<file path="config.mk">
export PLATFORM = asap7
export DESIGN_NAME = sdf_r2_stage_ctrl_flat
export DESIGN_NICKNAME = d
export VERILOG_FILES = /design/src/rtl/fft_pkg.sv /design/src/rtl/sdf_r2_stage_ctrl_if.sv /design/src/rtl/sdf_r2_stage_ctrl.sv /design/src/flat_wrapper.sv
export SDC_FILE = /design/constraint.sdc
export NUM_CORES = 1
export LEC_CHECK = 0
export BUFFER_PORTS_ARGS = -buffer_cell BUFx4_ASAP7_75t_R
export CAP_MARGIN = 20
export CORE_UTILIZATION = 35
export CORNER = TC
export DETAILED_ROUTE_END_ITERATION = 10
export SETUP_SLACK_MARGIN = 2.0
export SLEW_MARGIN = 0
export SYNTH_ARGS = -nofsm -noshare
export SYNTH_HDL_FRONTEND = slang
export SYNTH_SLANG_ARGS = --single-unit
</file>
<file path="constraint.sdc">
# times in ps, capacitances in fF
create_clock -name clk -period 230 [get_ports clk]
set_input_delay 34.5 -clock clk [delete_from_list [all_inputs] [get_ports clk]]
set_output_delay 34.5 -clock clk [all_outputs]
set_load 2 [all_outputs]
</file>
<file path="src/rtl/fft_pkg.sv">
// -----------------------------------------------------------------------------
// fft_pkg
// Definitions shared by the radix-2 SDF FFT stage blocks (butterfly and
// stage controller).
//   - FFT_N               : default transform size of the pipeline (32 points)
//   - STAGE_DEPTH_DEFAULT : feedback delay length of the first stage (N/2)
//   - stage_state_t       : 2-bit butterfly stage-state code
//   - is_input_phase()    : true in the states that consume upstream samples
// -----------------------------------------------------------------------------
package fft_pkg;

  localparam int FFT_N               = 32;
  localparam int STAGE_DEPTH_DEFAULT = FFT_N / 2;

  // The encoding is shared with the butterfly datapath, so the values are fixed.
  typedef enum logic [1:0] {
    ST_IDLE    = 2'b00,
    ST_FIRST   = 2'b01,
    ST_SECOND  = 2'b10,
    ST_WAITING = 2'b11
  } stage_state_t;

  // WAITING fills the delay line and FIRST emits sums. Both consume one
  // upstream sample per accepted cycle.
  function automatic logic is_input_phase(input stage_state_t s);
    return (s == ST_WAITING) || (s == ST_FIRST);
  endfunction

endpackage

</file>
<file path="src/rtl/sdf_r2_stage_ctrl_if.sv">
// -----------------------------------------------------------------------------
// sdf_r2_stage_ctrl_if
// Bundle between one SDF stage controller and its surroundings (upstream
// sample source, butterfly, delay line and twiddle ROM).
//
// Handshake: a sample moves from upstream into the stage on every rising clk
// edge where in_valid and in_ready are both 1. in_valid may rise or fall on
// any cycle. in_ready depends only on the controller state. Upstream must hold
// its sample while in_valid=1 and in_ready=0. out_valid has no back-pressure.
// The downstream side takes the butterfly output on every cycle where
// out_valid=1.
//
// Signals:
//   en          stage enable (level)                 master -> slave
//   in_valid    upstream sample valid                master -> slave
//   in_ready    stage accepts a sample this cycle    slave  -> master
//   bf_state    butterfly stage-state code           slave  -> master
//   sr_en       delay-line shift enable              slave  -> master
//   tw_idx      twiddle index, nonzero only in SECOND slave -> master
//   out_valid   butterfly output valid               slave  -> master
//   frame_done  pulse on the last SECOND cycle       slave  -> master
//   frame_cnt   frames completed, modulo 256         slave  -> master
//               (present only with SDF_CTRL_FRAME_CNT_EN)
//
// Modports: slave = the stage controller, master = its environment.
// -----------------------------------------------------------------------------
interface sdf_r2_stage_ctrl_if
  import fft_pkg::*;
#(
  parameter int DEPTH = 16,
  parameter int IDX_W = $clog2(DEPTH)
);

  logic             en;
  logic             in_valid;
  logic             in_ready;
  stage_state_t     bf_state;
  logic             sr_en;
  logic [IDX_W-1:0] tw_idx;
  logic             out_valid;
  logic             frame_done;
`ifdef SDF_CTRL_FRAME_CNT_EN
  logic [7:0]       frame_cnt;

  modport master (
    output en, in_valid,
    input  in_ready, bf_state, sr_en, tw_idx, out_valid, frame_done, frame_cnt
  );

  modport slave (
    input  en, in_valid,
    output in_ready, bf_state, sr_en, tw_idx, out_valid, frame_done, frame_cnt
  );
`else
  modport master (
    output en, in_valid,
    input  in_ready, bf_state, sr_en, tw_idx, out_valid, frame_done
  );

  modport slave (
    input  en, in_valid,
    output in_ready, bf_state, sr_en, tw_idx, out_valid, frame_done
  );
`endif

endinterface

</file>
<file path="src/rtl/sdf_r2_stage_ctrl.sv">
// -----------------------------------------------------------------------------
// sdf_r2_stage_ctrl
// Sequencer for one radix-2 single-path-delay-feedback FFT stage.
//
// One frame has three phases, each DEPTH counts long:
//   WAITING  DEPTH accepted samples are loaded into the delay line.
//   FIRST    DEPTH accepted samples. The butterfly emits sums and the delay
//            line takes differences.
//   SECOND   DEPTH cycles with no input. The stored differences drain out
//            with twiddle W^cnt.
// At the end of SECOND the controller samples en. If en=1 it starts the next
// frame in WAITING. If en=0 it goes to IDLE.
//
// Ports:
//   clk    rising-edge clock
//   rst_n  asynchronous active-low reset
//   bus    sdf_r2_stage_ctrl_if.slave (en, in_valid -> in_ready, bf_state,
//          sr_en, tw_idx, out_valid, frame_done[, frame_cnt])
//
// Parameters:
//   DEPTH  delay-line length, a power of two and at least 2
//   IDX_W  counter / twiddle index width
//
// Build option:
//   SDF_CTRL_FRAME_CNT_EN  adds an 8-bit wrapping count of completed frames
//                          (bus.frame_cnt).
//
// bf_state is the state register itself, so it has no combinational path from
// the inputs. in_ready and out_valid are decoded from state and in_valid only.
// -----------------------------------------------------------------------------
module sdf_r2_stage_ctrl
  import fft_pkg::*;
#(
  parameter int DEPTH = STAGE_DEPTH_DEFAULT,
  parameter int IDX_W = $clog2(DEPTH)
) (
  input  logic                clk,
  input  logic                rst_n,
  sdf_r2_stage_ctrl_if.slave  bus
);

  localparam logic [IDX_W-1:0] CNT_LAST = IDX_W'(DEPTH - 1);
  localparam logic [IDX_W-1:0] CNT_ONE  = IDX_W'(1);

  stage_state_t     state_q, state_d;
  logic [IDX_W-1:0] cnt_q, cnt_d;

  logic             in_ready_w;
  logic             accept_w;
  logic             cnt_last_w;

  assign cnt_last_w = (cnt_q == CNT_LAST);
  assign accept_w   = bus.in_valid & in_ready_w;

  // ---------------------------------------------------------------------------
  // State and counter registers
  // ---------------------------------------------------------------------------
  always_ff @(posedge clk or negedge rst_n) begin
    if (!rst_n) begin
      state_q <= ST_IDLE;
      cnt_q   <= '0;
    end else begin
      state_q <= state_d;
      cnt_q   <= cnt_d;
    end
  end

  // ---------------------------------------------------------------------------
  // Next-state and counter logic
  // The counter returns to 0 on every state exit, so it never runs past
  // DEPTH-1.
  // ---------------------------------------------------------------------------
  always_comb begin
    state_d = state_q;
    cnt_d   = cnt_q;
    unique case (state_q)
      ST_IDLE: begin
        if (bus.en) begin
          state_d = ST_WAITING;
          cnt_d   = '0;
        end
      end
      ST_WAITING, ST_FIRST: begin
        // A stall (no accept) freezes both the phase and the count.
        if (accept_w) begin
          if (cnt_last_w) begin
            state_d = (state_q == ST_WAITING) ? ST_FIRST : ST_SECOND;
            cnt_d   = '0;
          end else begin
            cnt_d   = cnt_q + CNT_ONE;
          end
        end
      end
      ST_SECOND: begin
        // The drain phase never stalls. en is sampled only on its last cycle,
        // so dropping en mid-frame still lets the frame finish.
        if (cnt_last_w) begin
          state_d = bus.en ? ST_WAITING : ST_IDLE;
          cnt_d   = '0;
        end else begin
          cnt_d   = cnt_q + CNT_ONE;
        end
      end
      default: begin
        state_d = ST_IDLE;
        cnt_d   = '0;
      end
    endcase
  end

  // ---------------------------------------------------------------------------
  // Output decode
  // ---------------------------------------------------------------------------
  always_comb begin
    in_ready_w     = 1'b0;
    bus.in_ready   = 1'b0;
    bus.sr_en      = 1'b0;
    bus.out_valid  = 1'b0;
    bus.tw_idx     = '0;
    bus.frame_done = 1'b0;
    bus.bf_state   = state_q;

    in_ready_w   = is_input_phase(state_q);
    bus.in_ready = in_ready_w;

    unique case (state_q)
      ST_WAITING: begin
        bus.sr_en = bus.in_valid;
      end
      ST_FIRST: begin
        // The butterfly is combinational, so the sum appears in the accept cycle.
        bus.sr_en     = bus.in_valid;
        bus.out_valid = bus.in_valid;
      end
      ST_SECOND: begin
        bus.sr_en      = 1'b1;
        bus.out_valid  = 1'b1;
        bus.tw_idx     = cnt_q;
        bus.frame_done = cnt_last_w;
      end
      default: begin
        bus.sr_en = 1'b0;
      end
    endcase
  end

`ifdef SDF_CTRL_FRAME_CNT_EN
  // ---------------------------------------------------------------------------
  // Completed-frame counter, wraps 255 -> 0.
  // ---------------------------------------------------------------------------
  logic [7:0] frame_cnt_q, frame_cnt_d;

  always_comb begin
    frame_cnt_d = frame_cnt_q;
    if ((state_q == ST_SECOND) && cnt_last_w) begin
      frame_cnt_d = frame_cnt_q + 8'd1;
    end
  end

  always_ff @(posedge clk or negedge rst_n) begin
    if (!rst_n) begin
      frame_cnt_q <= '0;
    end else begin
      frame_cnt_q <= frame_cnt_d;
    end
  end

  assign bus.frame_cnt = frame_cnt_q;
`endif

endmodule
</file>
<file path="src/flat_wrapper.sv">
// flat-port wrapper written by rule: the top's interface ports become plain ports
module sdf_r2_stage_ctrl_flat import fft_pkg::*;
#(
  parameter int DEPTH = STAGE_DEPTH_DEFAULT,
  parameter int IDX_W = $clog2(DEPTH)
)
  (clk, rst_n, bus_en, bus_in_valid, bus_in_ready, bus_bf_state, bus_sr_en, bus_tw_idx, bus_out_valid, bus_frame_done);
  sdf_r2_stage_ctrl_if #(.DEPTH(DEPTH), .IDX_W(IDX_W)) bus_i ();
  input  logic clk;
  input  logic rst_n;
  input wire logic [$bits(bus_i.en)-1:0] bus_en;
  input wire logic [$bits(bus_i.in_valid)-1:0] bus_in_valid;
  output wire logic [$bits(bus_i.in_ready)-1:0] bus_in_ready;
  output wire logic [$bits(bus_i.bf_state)-1:0] bus_bf_state;
  output wire logic [$bits(bus_i.sr_en)-1:0] bus_sr_en;
  output wire logic [$bits(bus_i.tw_idx)-1:0] bus_tw_idx;
  output wire logic [$bits(bus_i.out_valid)-1:0] bus_out_valid;
  output wire logic [$bits(bus_i.frame_done)-1:0] bus_frame_done;
  assign bus_i.en = bus_en;
  assign bus_i.in_valid = bus_in_valid;
  assign bus_in_ready = bus_i.in_ready;
  assign bus_bf_state = bus_i.bf_state;
  assign bus_sr_en = bus_i.sr_en;
  assign bus_tw_idx = bus_i.tw_idx;
  assign bus_out_valid = bus_i.out_valid;
  assign bus_frame_done = bus_i.frame_done;
  sdf_r2_stage_ctrl #(.DEPTH(DEPTH), .IDX_W(IDX_W)) u_core (.clk(clk), .rst_n(rst_n), .bus(bus_i));
endmodule
</file>
<file path="asap7_excerpts/config.mk">
# From asap7/config.mk (excerpt)
# The design's config.mk overrides what is set with ?=.
export DONT_USE_CELLS          = *x1p*_ASAP7* *xp*_ASAP7*
export DONT_USE_CELLS          += SDF* ICG*
export MIN_ROUTING_LAYER       ?= M2
export MIN_CLK_ROUTING_LAYER   ?= M4
export MAX_ROUTING_LAYER       ?= M7
</file>
<file path="asap7_excerpts/tech.lef">
# From asap7/lef/asap7_tech_1x_201209.lef (excerpt)
LAYER M1
  TYPE ROUTING ;
  DIRECTION VERTICAL ;
  PITCH 0.036 ;
  WIDTH 0.018 ;
END M1
LAYER M2
  TYPE ROUTING ;
  DIRECTION HORIZONTAL ;
  WIDTH 0.018 ;
  PITCH 0.045 0.036 ;
END M2
LAYER M3
  TYPE ROUTING ;
  DIRECTION VERTICAL ;
  PITCH 0.036 ;
  WIDTH 0.018 ;
END M3
LAYER M4
  TYPE ROUTING ;
  DIRECTION HORIZONTAL ;
  PITCH 0.048 ;
  WIDTH 0.024 ;
END M4
LAYER M5
  TYPE ROUTING ;
  DIRECTION VERTICAL ;
  PITCH 0.048 ;
  WIDTH 0.024 ;
END M5
LAYER M6
  TYPE ROUTING ;
  DIRECTION HORIZONTAL ;
  PITCH 0.064 ;
  WIDTH 0.032 ;
END M6
LAYER M7
  TYPE ROUTING ;
  DIRECTION VERTICAL ;
  PITCH 0.064 ;
  WIDTH 0.032 ;
  TYPE ROUTING ;
  DIRECTION VERTICAL ;
END M7
# From asap7/lef/asap7sc7p5t_28_R_1x_220121a.lef (excerpt)
SITE asap7sc7p5t
  CLASS CORE ;
  SIZE 0.054 BY 0.270 ;
END asap7sc7p5t
</file>
<file path="asap7_excerpts/setRC.tcl">
# From asap7/setRC.tcl (excerpt)
# kohm/um and fF/um, for estimates until the routed wires are extracted.
set_layer_rc -layer M2 -resistance 4.62311E-02 -capacitance 1.84542E-01
set_layer_rc -layer M3 -resistance 3.63251E-02 -capacitance 1.53955E-01
set_layer_rc -layer M4 -resistance 2.03083E-02 -capacitance 1.89434E-01
set_layer_rc -layer M5 -resistance 1.93005E-02 -capacitance 1.71593E-01
set_layer_rc -layer M6 -resistance 1.18619E-02 -capacitance 1.76146E-01
set_layer_rc -layer M7 -resistance 1.25311E-02 -capacitance 1.47030E-01
set_wire_rc -signal -resistance 3.23151E-02 -capacitance 1.73323E-01
set_wire_rc -clock -resistance 5.13971E-02 -capacitance 1.44549E-01
</file>
<file path="asap7_excerpts/cells.lib">
/* Parts of the Liberty data used for synthesis and timing (excerpt, values as in the source). It
   holds, for a selection of cell families, the type with the most total area after synthesis (run
   1). It also covers part of the worst setup path after synthesis (run 1). Some of that path's arcs
   have their delay table, in full. Of an arc's conditions, only those that set its delay on the
   path are kept. The other tables are samples, cut to their first index points. All files have the
   units and conditions of the first. Everything else is left out. */
/* asap7/lib/NLDM/asap7sc7p5t_AO_RVT_TT_nldm_211120.lib.gz */
library (asap7sc7p5t_AO_RVT_TT_nldm_211120) {
  delay_model : table_lookup;
  capacitive_load_unit (1,ff);
  leakage_power_unit : "1pW";
  time_unit : "1ps";
  voltage_unit : "1V";
  nom_temperature : 25;
  nom_voltage : 0.7;
  operating_conditions (PVT_0P7V_25C) {
    process : 1;
    temperature : 25;
    voltage : 0.7;
  }
  lu_table_template (delay_template_7x7_x1) {
    variable_1 : input_net_transition;
    variable_2 : total_output_net_capacitance;
  }
  cell (AOI22x1_ASAP7_75t_R) {
    area : 0.1458;
    pin (Y) {
      direction : output;
      function : "(!A1 * !B1) + (!A1 * !B2) + (!A2 * !B1) + (!A2 * !B2)";
      max_capacitance : 46.08;
      timing () {
        related_pin : "A1";
        timing_sense : negative_unate;
        timing_type : combinational;
        when : "(A2 * !B1 * B2)";
        cell_rise (delay_template_7x7_x1) {
          index_1 ("5, 10, 20, 40, 80, 160, 320");
          index_2 ("0.72, 1.44, 2.88, 5.76, 11.52, 23.04, 46.08");
          values ( \
            "11.9119, 14.7944, 20.4675, 31.5517, 53.8371, 98.3511, 187.298", \
            "13.4671, 16.2795, 21.9678, 33.1668, 55.4268, 99.8617, 188.826", \
            "16.7676, 19.6, 25.3211, 36.3943, 58.5969, 103.19, 192.053", \
            "21.9126, 25.5721, 31.938, 43.2274, 65.4232, 109.912, 199.118", \
            "28.8162, 33.653, 42.343, 56.1281, 79.0541, 123.412, 211.891", \
            "38.3388, 44.8957, 56.3302, 74.6588, 104.421, 150.916, 240.135", \
            "51.9331, 60.1786, 75.2712, 100.159, 138.981, 200.812, 295.481" \
          );
        }
      }
    }
    pin (A1) {
      direction : input;
      capacitance : 1.07125;
    }
    pin (A2) {
      direction : input;
      capacitance : 1.20547;
    }
    pin (B1) {
      direction : input;
      capacitance : 0.977455;
    }
    pin (B2) {
      direction : input;
      capacitance : 1.12135;
    }
  }
}
/* asap7/lib/NLDM/asap7sc7p5t_SEQ_RVT_TT_nldm_220123.lib */
library (asap7sc7p5t_SEQ_RVT_TT_nldm_220123) {
  lu_table_template (delay_template_7x7) {
    variable_1 : input_net_transition;
    variable_2 : total_output_net_capacitance;
  }
  power_lut_template (passive_power_template_7x1) {
    variable_1 : input_transition_time;
  }
  cell (DFFASRHQNx1_ASAP7_75t_R) {
    area : 0.37908;
    leakage_power () {
      value : 288.555;
    }
    pin (QN) {
      direction : output;
      function : "IQN";
      max_capacitance : 46.08;
      timing () {
        related_pin : "CLK";
        timing_sense : non_unate;
        timing_type : rising_edge;
        cell_rise (delay_template_7x7) {
          index_1 ("5, 10, 20, 40, 80, 160, 320");
          index_2 ("0.72, 1.44, 2.88, 5.76, 11.52, 23.04, 46.08");
          values ( \
            "51.286, 56.4726, 65.0016, 79.1087, 103.387, 149.391, 240.437", \
            "53.0107, 58.1956, 66.7304, 80.8384, 105.117, 151.12, 242.151", \
            "56.3661, 61.5683, 70.0939, 84.197, 108.496, 154.343, 245.679", \
            "61.9452, 67.1315, 75.668, 89.7751, 114.05, 160.054, 251.087", \
            "69.8395, 75.034, 83.5705, 97.6775, 121.97, 167.944, 259.157", \
            "80.5917, 85.7686, 94.3048, 108.414, 132.658, 178.637, 269.669", \
            "94.6007, 99.7828, 108.309, 122.414, 146.703, 192.672, 283.54" \
          );
        }
      }
    }
    pin (CLK) {
      direction : input;
      capacitance : 0.462899;
      internal_power () {
        when : "(!D * !RESETN * !SETN * !QN)";
        rise_power (passive_power_template_7x1) {
          index_1 ("5, 10, 20");
          values ( \
            "0.267014, 0.264108, 0.259228" \
          );
        }
      }
    }
    pin (D) {
      direction : input;
      capacitance : 0.561679;
    }
    pin (RESETN) {
      direction : input;
      capacitance : 0.73979;
    }
    pin (SETN) {
      direction : input;
      capacitance : 1.07945;
    }
    ff (IQN,IQNN) {
      clear : "!SETN";
      clocked_on : "CLK";
      next_state : "!D";
      preset : "!RESETN";
    }
  }
}
/* asap7/lib/NLDM/asap7sc7p5t_SIMPLE_RVT_TT_nldm_211120.lib.gz */
library (asap7sc7p5t_SIMPLE_RVT_TT_nldm_211120) {
  lu_table_template (delay_template_7x7_x1) {
    variable_1 : input_net_transition;
    variable_2 : total_output_net_capacitance;
  }
  power_lut_template (power_template_7x7_x1) {
    variable_1 : input_transition_time;
    variable_2 : total_output_net_capacitance;
  }
  cell (AND2x2_ASAP7_75t_R) {
    area : 0.08748;
    leakage_power () {
      value : 149.786;
    }
    pin (Y) {
      direction : output;
      function : "(A * B)";
      max_capacitance : 92.16;
    }
    pin (A) {
      direction : input;
      capacitance : 0.483326;
    }
    pin (B) {
      direction : input;
      capacitance : 0.526322;
    }
  }
  cell (NAND2x1_ASAP7_75t_R) {
    area : 0.08748;
    leakage_power () {
      value : 91.2355;
    }
    pin (Y) {
      direction : output;
      function : "(!A) + (!B)";
      max_capacitance : 46.08;
      internal_power () {
        related_pin : "B";
        rise_power (power_template_7x7_x1) {
          index_1 ("5, 10, 20");
          index_2 ("0.72, 1.44, 2.88");
          values ( \
            "0.193895, 0.201608, 0.207855", \
            "0.186267, 0.19231, 0.1993", \
            "0.178721, 0.183319, 0.190284" \
          );
        }
      }
    }
    pin (A) {
      direction : input;
      capacitance : 0.990183;
    }
    pin (B) {
      direction : input;
      capacitance : 0.990331;
    }
  }
  cell (NAND2x2_ASAP7_75t_R) {
    area : 0.1458;
    pin (Y) {
      direction : output;
      function : "(!A) + (!B)";
      max_capacitance : 92.16;
      timing () {
        related_pin : "A";
        timing_sense : negative_unate;
        timing_type : combinational;
        cell_rise (delay_template_7x7_x1) {
          index_1 ("5, 10, 20, 40, 80, 160, 320");
          index_2 ("1.44, 2.88, 5.76, 11.52, 23.04, 46.08, 92.16");
          values ( \
            "10.308, 13.3441, 19.0595, 30.568, 53.4593, 99.1586, 190.513", \
            "12.0015, 14.9962, 20.89, 32.3737, 55.2773, 100.898, 192.259", \
            "15.6461, 18.69, 24.5359, 36.0475, 58.9927, 104.532, 195.885", \
            "21.1904, 25.2834, 32.0861, 43.7188, 66.3631, 112.205, 203.298", \
            "28.903, 34.6813, 43.8463, 58.3173, 81.7271, 126.992, 217.873", \
            "40.2223, 47.9293, 60.3941, 80.5302, 110.895, 157.637, 248.58", \
            "56.9282, 67.1518, 84.3181, 111.403, 153.341, 214.891, 310.729" \
          );
        }
      }
    }
    pin (A) {
      direction : input;
      capacitance : 1.92205;
    }
    pin (B) {
      direction : input;
      capacitance : 2.03952;
    }
  }
  cell (NOR2x1_ASAP7_75t_R) {
    area : 0.08748;
    leakage_power () {
      value : 82.0628;
    }
    pin (Y) {
      direction : output;
      function : "(!A * !B)";
      max_capacitance : 46.08;
    }
    pin (A) {
      direction : input;
      capacitance : 1.00136;
    }
    pin (B) {
      direction : input;
      capacitance : 1.01718;
    }
  }
}
</file>
* Cells and area after synthesis (run 1), for the excerpt's cell types *
cells by type
  cell type                      number  area (um2)
  DFFASRHQNx1                    6       2.274
  NAND2x1                        4       0.350
  NOR2x1                         4       0.350
  NAND2x2                        2       0.292
  AND2x2                         3       0.262
  AOI22x1                        1       0.146
  types not in the excerpt (17)  25      2.493
  all cells                      45      6.167

* Cell delays on the worst setup path before layout (run 1) *
No wires, ideal clock.

start of the path
  path type = register to register
  launch clock arrival = 0.0 ps

arc by arc
  cell type    timing arc  transitions   slew at the input (ps)  fanout  output load (fF)  arc delay (ps)
  DFFASRHQNx1  CLK to QN   rise to rise  0.0                     4       4.55              71.5
  INVx5        A to Y      rise to fall  53.2                    6       6.50              18.3
  NAND2x2      A to Y      fall to rise  20.6                    7       5.91              25.1
  AOI211x1     A1 to Y     rise to fall  34.0                    5       3.99              40.3
  AO21x2       B to Y      fall to fall  61.6                    4       3.66              43.2
  AOI22x1      A1 to Y     fall to rise  19.7                    1       0.56              16.0

at the end point
  data arrival time = 214.3 ps
  data required time = 201.6 ps
  setup slack = -12.7 ps

==> results.txt, run 1 <==
* Cell types with the largest area share after synthesis: DFFASRHQNx1_ASAP7_75t_R, NAND2x1_ASAP7_75t_R, NOR2x1_ASAP7_75t_R
- Post-Place Worst Slack: 0.108 ps
- The core region is 16.8 µm².
* Area fraction of the dominant cell type after synthesis: 0.369
* Die height: 6.20 µm
- After filler insertion, the fill cell instance count of the layout stands at 93.
- Final Worst Setup Slack: -16.7 ps
- Final estimated routing congestion in global placement: 0.516
* Slew of the pin with the lowest slew margin: 55.4 ps
* Yosys cell types: 23
* Area Overhead vs Synth: 61.9%
- The total overflow left after global routing is 0.
- DFFASRHQNx1_ASAP7_75t_R takes more of the synthesized area than any other cell.
* Number of sinks handled by clock tree synthesis: 6
* First-iteration detailed-routing DRC count: 13
- Area of the die: 38.4 µm²
- TritonCTS built the clock tree.
- Of the synthesized area, sequential elements account for 0.369.
- M3 Track Usage GR: 0.0955
- Area of the mapped netlist: 6.17 µm²
- Layout cell share with drive strength beyond 1: 0.610
- Number of buffers created by CTS: 3
- Arrival time of data at the critical path endpoint: 212 ps
- Maximum fanout along the worst path: 3
- Input and output buffers added on the ports amount to 13.
- Overall power consumption after layout is estimated at 0.386 mW.
* Vias post-DR: 529
- Class of the most critical hold timing path: primary input to async pin
* Diode count: 0
- The tree is rooted in a BUFx2_ASAP7_75t_R.
- Grt M4 use: 0.0328
* Starting Density: 0.366
- Maximum level of the CTS H-tree: 1
* Number of max-slew violations in the final report: 0
- Hold timing on the final database bottoms out at a slack of 10.5 ps.
- Power spread over the standard cell area amounts to 38600 nW/µm².
* Placement row count: 15
- The count of final hold-check violations came to 0.
- Outcome: complete, but fails checks
- Entering global routing, the biggest net connects 7 pins.
* Placement Cell Area: 9.03 µm²
- In the routed design, unresolved DRC markers number 0.
- Critical Path Sink Type: primary output
- Synthesis produced a netlist whose cell count is 45.
- For this run, the share of the core covered by cells in the final layout is 0.593.
- Detailed-router iteration count before antenna repair: 2
- Element type at the critical path start: flip-flop
* Via count of the first global-routing pass: 538
* Net count, final: 83
* Detail Placement HPWL: 99.8 µm
- The longest clock path from root to sink contains 2 buffers.
- Setup repair after global routing missed its margin: yes
- Post-layout minimum cycle time: 247 ps
- In this run, synthesis produced a sequential element count of 6.
- Setup violations remaining at the end of the flow were counted as 7.
* M2 Track Usage GR: 0.0998
- Of the available clock period, the critical path in the final layout requires 1.07.
- Clock Pin Slew Worst Setup and Hold Paths: 13 ps
- Max-cap violations in this run came to 0.
- Post-synthesis average cell area: 0.137 µm²
- Adding up every negative setup slack in the final design gives -83.1 ps.
- Non-filler instance count after layout: 107
- The detail route stage leaves a number of antenna-violating nets equal to 0.
* Clock latency at the later pin of the worst-skew pair: 36 ps
- From left edge to right edge, the die measures 6.20 µm.
- Dividing the detail-routed wire length by the instance count gives 1.25 µm.
- Routed Wire Length: 134 µm
* Post-route cell area: 9.99 µm²
- The checks that failed: negative setup slack.
- Dividing the detail-routed via count by the number of cells gives 4.94.
- The worst setup path is of the flip-flop to primary output kind.
* Peak clock frequency supported by timing: 4050 MHz
- Setup skew after layout: 1.82 ps
- M2 is the most crowded layer.
- Across the VDD grid, the largest voltage drop is 10600 µV.
- Worst reg-to-reg path cell count: 7
- DP Cell Count: 97
* Leak Pwr: 9.70 nW
- Headroom to the max-slew limit came out at 0.827.
- Number of warnings reported in the yosys synthesis log: 1
- STA puts the critical path data required time at 196 ps.
- First-pass GRT wire length: 231 µm
- During I/O placement, the number of pins put on the boundary was 14.
- Global Route Usage Sum: 0.0511
==> flip-flops by register name (all words and copies together) (netlist names) <==
| register | flops |
|---|---|
| u_core.bus.bf_state | 2 |
| u_core.cnt_q | 4 |
==> Yosys cell counts, drive strengths merged <==
cell type,count
DFFASRHQN,6
NAND2,6
INV,4
NOR2,4
AND2,3
AO21,3
BUF,3
AND3,2
OA21,2
OAI21,2
OR2,2
AO221,1
AOI211,1
AOI21,1
AOI22,1
OA211,1
OR4,1
OR5,1
TIEHI,1
==> area by class of cell <==
cell class                 count  area, µm²  area share
tie                            6      0.262      0.0263
multi-input combinational     31       3.32       0.333
clock buffer                   3      0.219      0.0219
inverter                       4      0.306      0.0307
sequential                     6       2.27       0.228
timing repair buffer          27       2.73       0.273
tap                           30      0.875      0.0876
==> cells by family (layout without fill, tap and decap cells) <==
logic type	after synthesis	count (layout)	synth area share
buf+inv	7	34	0.0946
flops	6	6	0.369
simple gates	19	19	0.298
compound gates	12	12	0.232
other cells	1	6	0.00709
==> worst max-delay path, cell delays in order, from the launching register on <==
cell and delay [ps]:
DFFASRHQNx1_ASAP7_75t_R 75, INVx5_ASAP7_75t_R 14, NAND2x2_ASAP7_75t_R 11, OR5x2_ASAP7_75t_R 48
INVx2_ASAP7_75t_R 10, BUFx6f_ASAP7_75t_R 16
==> power by group <==
part	leakage, nW	switching [mW]	internal [mW]	total, mW
registers	1.07	0.0217	0.0546	0.0763
clock network	0.205	0.0112	0.0132	0.0245
logic	8.42	0.126	0.160	0.285
total	9.70	0.158	0.227	0.386
==> layer usage <==
layer,routed length [µm],up-vias,part of all wire
M6,0,0,0
M4,16,5,0.12
M2,50,290,0.37
M3,64,25,0.48
M1,-,209,-
M5,3,0,0.022
M7,0,-,0
==> placed cells by master, fill, tap and decap left out <==
cell type and n:
AND2x2_ASAP7_75t_R 3, AND3x1_ASAP7_75t_R 2, AO21x1_ASAP7_75t_R 2, AO21x2_ASAP7_75t_R 1, AO221x2_ASAP7_75t_R 1, AOI211x1_ASAP7_75t_R 1, AOI21x1_ASAP7_75t_R 1, AOI22x1_ASAP7_75t_R 1
BUFx2_ASAP7_75t_R 4, BUFx3_ASAP7_75t_R 11, BUFx4_ASAP7_75t_R 10, BUFx4f_ASAP7_75t_R 2, BUFx6f_ASAP7_75t_R 3, DFFASRHQNx1_ASAP7_75t_R 6, INVx1_ASAP7_75t_R 1, INVx2_ASAP7_75t_R 1
INVx5_ASAP7_75t_R 2, NAND2x1_ASAP7_75t_R 3, NAND2x2_ASAP7_75t_R 3, NOR2x1_ASAP7_75t_R 4, OA211x2_ASAP7_75t_R 1, OA21x2_ASAP7_75t_R 2, OAI21x1_ASAP7_75t_R 2, OR2x2_ASAP7_75t_R 2
OR4x1_ASAP7_75t_R 1, OR5x2_ASAP7_75t_R 1, TIEHIx1_ASAP7_75t_R 6
==> path summary, 6_finish.rpt <==
path                                               startpoint                                  to  slack [ps]
min                                                     rst_n  u_core.bus.bf_state[1]$_DFFE_PN0P_          10
max reg2reg                u_core.bus.bf_state[0]$_DFFE_PN0P_  u_core.bus.bf_state[1]$_DFFE_PN0P_         0.2
min in group clk                                       bus_en         u_core.cnt_q[3]$_DFFE_PN0P_          44
max                        u_core.bus.bf_state[1]$_DFFE_PN0P_                      bus_frame_done         -17
min reg2reg                       u_core.cnt_q[1]$_DFFE_PN0P_         u_core.cnt_q[1]$_DFFE_PN0P_          71
max in group asynchronous                               rst_n         u_core.cnt_q[1]$_DFFE_PN0P_         203
==> repair_timing <==
item / CTS / global route
endpoints found under the setup margin: 9 / 11
setup buffers: 7 / 1
endpoints found under the hold margin: 6 / 0
hold buffers: 1 / 0
gates resized for setup: 5 / 3
pin swaps: 4 / 4
cloned: 0 / 0
Power figures use the tool's default switching activity.
==> inputs of run 2 (changes only) <==
BUFFER_PORTS_ARGS = -buffer_cell BUFx2_ASAP7_75t_R   (was -buffer_cell BUFx4_ASAP7_75t_R)
==> results.txt, run 2 (synthesis gave the netlist of run 1 again) <==
- Counting along the longest clock path gives a buffer depth of 2.
- Switching share of power: 0.414
- The smallest clock period supported by the final layout is computed as 244 ps.
* Setup repair after global routing missed its margin: yes
- In this run the tightest slew margin relative to its limit is 0.828.
- The critical path is of the flip-flop to primary output type.
* Number of sinks handled by clock tree synthesis: 6
- Internal Pwr Total: 0.229 mW
- # setup viols final: 7
- Register-to-register setup slack: 2 ps
- In this run the static leakage power is 9.39 nW.
- The share of total power dissipated in sequential elements is 0.195.
* Part of the total power dissipated in combinational logic: 0.743
* Clock Pin Slew Worst Setup and Hold Paths: 13 ps
- Once detail routing completed, the nets flagged for antenna violations numbered 0.
- Class of the most critical hold timing path: primary input to async pin
- Slew of the pin with the lowest slew margin: 55.2 ps
- Leaving out fill and tap cells, the most frequent cell in the layout is BUFx3_ASAP7_75t_R.
* First-iteration detailed-routing DRC count: 4
- Summing over every cut layer, the via total after detailed routing is 518.
- First-pass GRT wire length: 200 µm
* Area Overhead vs Synth: 59.6%
* Overall Power: 0.390 mW
- Total negative slack: -57.5 ps
- The number of antenna diodes in the final layout is 0.
- Sum of M4 wire segment lengths after detailed routing: 16 µm
- The number of global-route vias before repair is 476.
- In the global route stage, overall resource usage came out at 0.0454.
- After detailed routing, the average wire length per cell comes to 1.25 µm.
* Placeable Area: 16.8 µm²
- For this design the ratio of total power to cell area is 39700 nW/µm².
- Violations in the final reports: negative setup slack
- For this run, design rule violations remaining after detail routing come to 0.
- Max-cap violations in this run came to 0.
- Summed over all nets, the half-perimeter wirelength after detailed placement is 97.1 µm.
- Number of buffers created by CTS: 3
- The worst setup path is captured at a primary output.
- TritonCTS built the clock tree.
- The max-slew violation total from the final report is 0.
- Summed over all layers, the routed wires come to 132 µm.
- The run finished, with violations left.
* Layout cell share with drive strength beyond 1: 0.618
- Dividing the final minimum period by the clock period gives 1.06.
- Maximum fanout along the worst path: 2
- Net switching power: 0.162 mW
- Most frequent cells in the layout: BUFx3_ASAP7_75t_R, BUFx2_ASAP7_75t_R, BUFx6f_ASAP7_75t_R, DFFASRHQNx1_ASAP7_75t_R, TIEHIx1_ASAP7_75t_R
- Peak clock frequency supported by timing: 4100 MHz
- Largest net degree at the start of global routing: 7
- Placement row count: 15
* Maximum vdd drop: 9840 µV
- Counting the fill cells in the layout gives 100.
- In this run the tool buffered the top-level ports with 13 buffer cells.
- In this run the top signal layer used is M5.
* Ports placed on the boundary: 14
- Die height: 6.20 µm
* Part of the power in the clock network: 0.062
- M3 WL post-DR: 55 µm
* Net count, final: 82
- The total overflow left after global routing is 0.
- Ranked by flip-flop count, first place goes to u_core.cnt_q.
- From left edge to right edge, the die measures 6.20 µm.
- The later pin in the worst-skew pair is clocked with a latency of 36 ps.
* Starting Density: 0.366
* Area of the die: 38.4 µm²
- The register with the most flip-flops in the layout has 4 of them.
* Required time of the critical path: 196 ps
* Detailed-router iteration count before antenna repair: 2
- Routed M2 length: 54 µm
- Setup skew after layout: 1.99 ps
- The congestion estimate from routability-driven global placement came to 0.495.
- The count of final hold-check violations was 0.
* Maximum level of the CTS H-tree: 1
- Once routing completed, OpenROAD measured the worst setup slack at -13.9 ps.
* Arrival time of data at the critical path endpoint: 209 ps
- Dividing the detail-routed via count by the number of cells gives 4.89.
- The tree is rooted in a BUFx2_ASAP7_75t_R.
* Element type at the critical path start: flip-flop
==> run 2: worst paths after layout <==
path	from	end	cells after the start
setup / recovery	u_core.bus.bf_state[1]$_DFFE_PN0P_	bus_frame_done	5
hold / removal	rst_n	u_core.bus.bf_state[0]$_DFFE_PN0P_	2
setup reg to reg	u_core.bus.bf_state[1]$_DFFE_PN0P_	u_core.cnt_q[3]$_DFFE_PN0P_	7
hold reg to reg	u_core.cnt_q[1]$_DFFE_PN0P_	u_core.cnt_q[1]$_DFFE_PN0P_	1
max in group asynchronous	rst_n	u_core.cnt_q[1]$_DFFE_PN0P_	2
min in group clk	bus_en	u_core.cnt_q[3]$_DFFE_PN0P_	3
==> run 2: metrics by stage <==
| step | instance area (µm²) | util | std cells | setup slack, ps | hold WS, ps |
|---|---|---|---|---|---|
| 3_5_place_dp | 8.41 | 0.500 | 95 | 5.37 | 33.1 |
| 3_3_place_gp | 8.41 | 0.500 | 95 | 6.25 | 33.1 |
| 5_1_grt | 9.84 | 0.584 | 106 | -20.2 | 8.14 |
| 4_1_cts | 9.37 | 0.557 | 103 | -14.6 | 8.83 |
| 2_1_floorplan | 6.39 | - | 50 | -12.6 | 13.3 |
| 6_report | 9.84 | 0.584 | 106 | -13.9 | 8.76 |
==> run 2: area by class of cell <==
cell class / count / area, µm² / area share
clock buffers: 3 / 0.219 / 0.0222
inverters: 4 / 0.306 / 0.0311
multi-input cells: 31 / 3.38 / 0.344
flip-flops and latches: 6 / 2.27 / 0.231
well taps: 30 / 0.875 / 0.0889
tie cells: 6 / 0.262 / 0.0267
repair buffers: 26 / 2.52 / 0.256
==> run 2: timing repair <==
item	4_1_cts	5_1_grt
gates resized for setup	10	7
hold buffers	1	0
cloned	0	0
pin swaps	3	4
endpoints found under the setup margin	5	9
setup buffers	4	3
endpoints found under the hold margin	6	0
==> run 2: power groups by stage <==
| stage | sequential (mW) | combinational (mW) | clock, mW |
|---|---|---|---|
| after detailed placement | 0.0759 | 0.224 | 0 |
| after global routing | 0.0776 | 0.301 | 0.0256 |
| final | 0.0762 | 0.290 | 0.0241 |
| after floorplan | 0.0714 | 0.164 | 0 |
| after CTS | 0.0763 | 0.268 | 0.0246 |
| after global placement | 0.0758 | 0.223 | 0 |
==> run 2: worst max-delay path, stage by stage (launching register included) <==
cell,delay (ps)
DFFASRHQNx1_ASAP7_75t_R,74
INVx5_ASAP7_75t_R,14
NAND2x2_ASAP7_75t_R,11
OR5x2_ASAP7_75t_R,47
INVx2_ASAP7_75t_R,9
BUFx3_ASAP7_75t_R,18
==> run 2: layer usage <==
| metal | GRT usage | vias up |
|---|---|---|
| M6 | 0 | 0 |
| M3 | 0.0758 | 23 |
| M4 | 0.0258 | 4 |
| M2 | 0.0983 | 284 |
| M5 | 0.0264 | 0 |
| M1 | - | 207 |
| M7 | 0 | - |
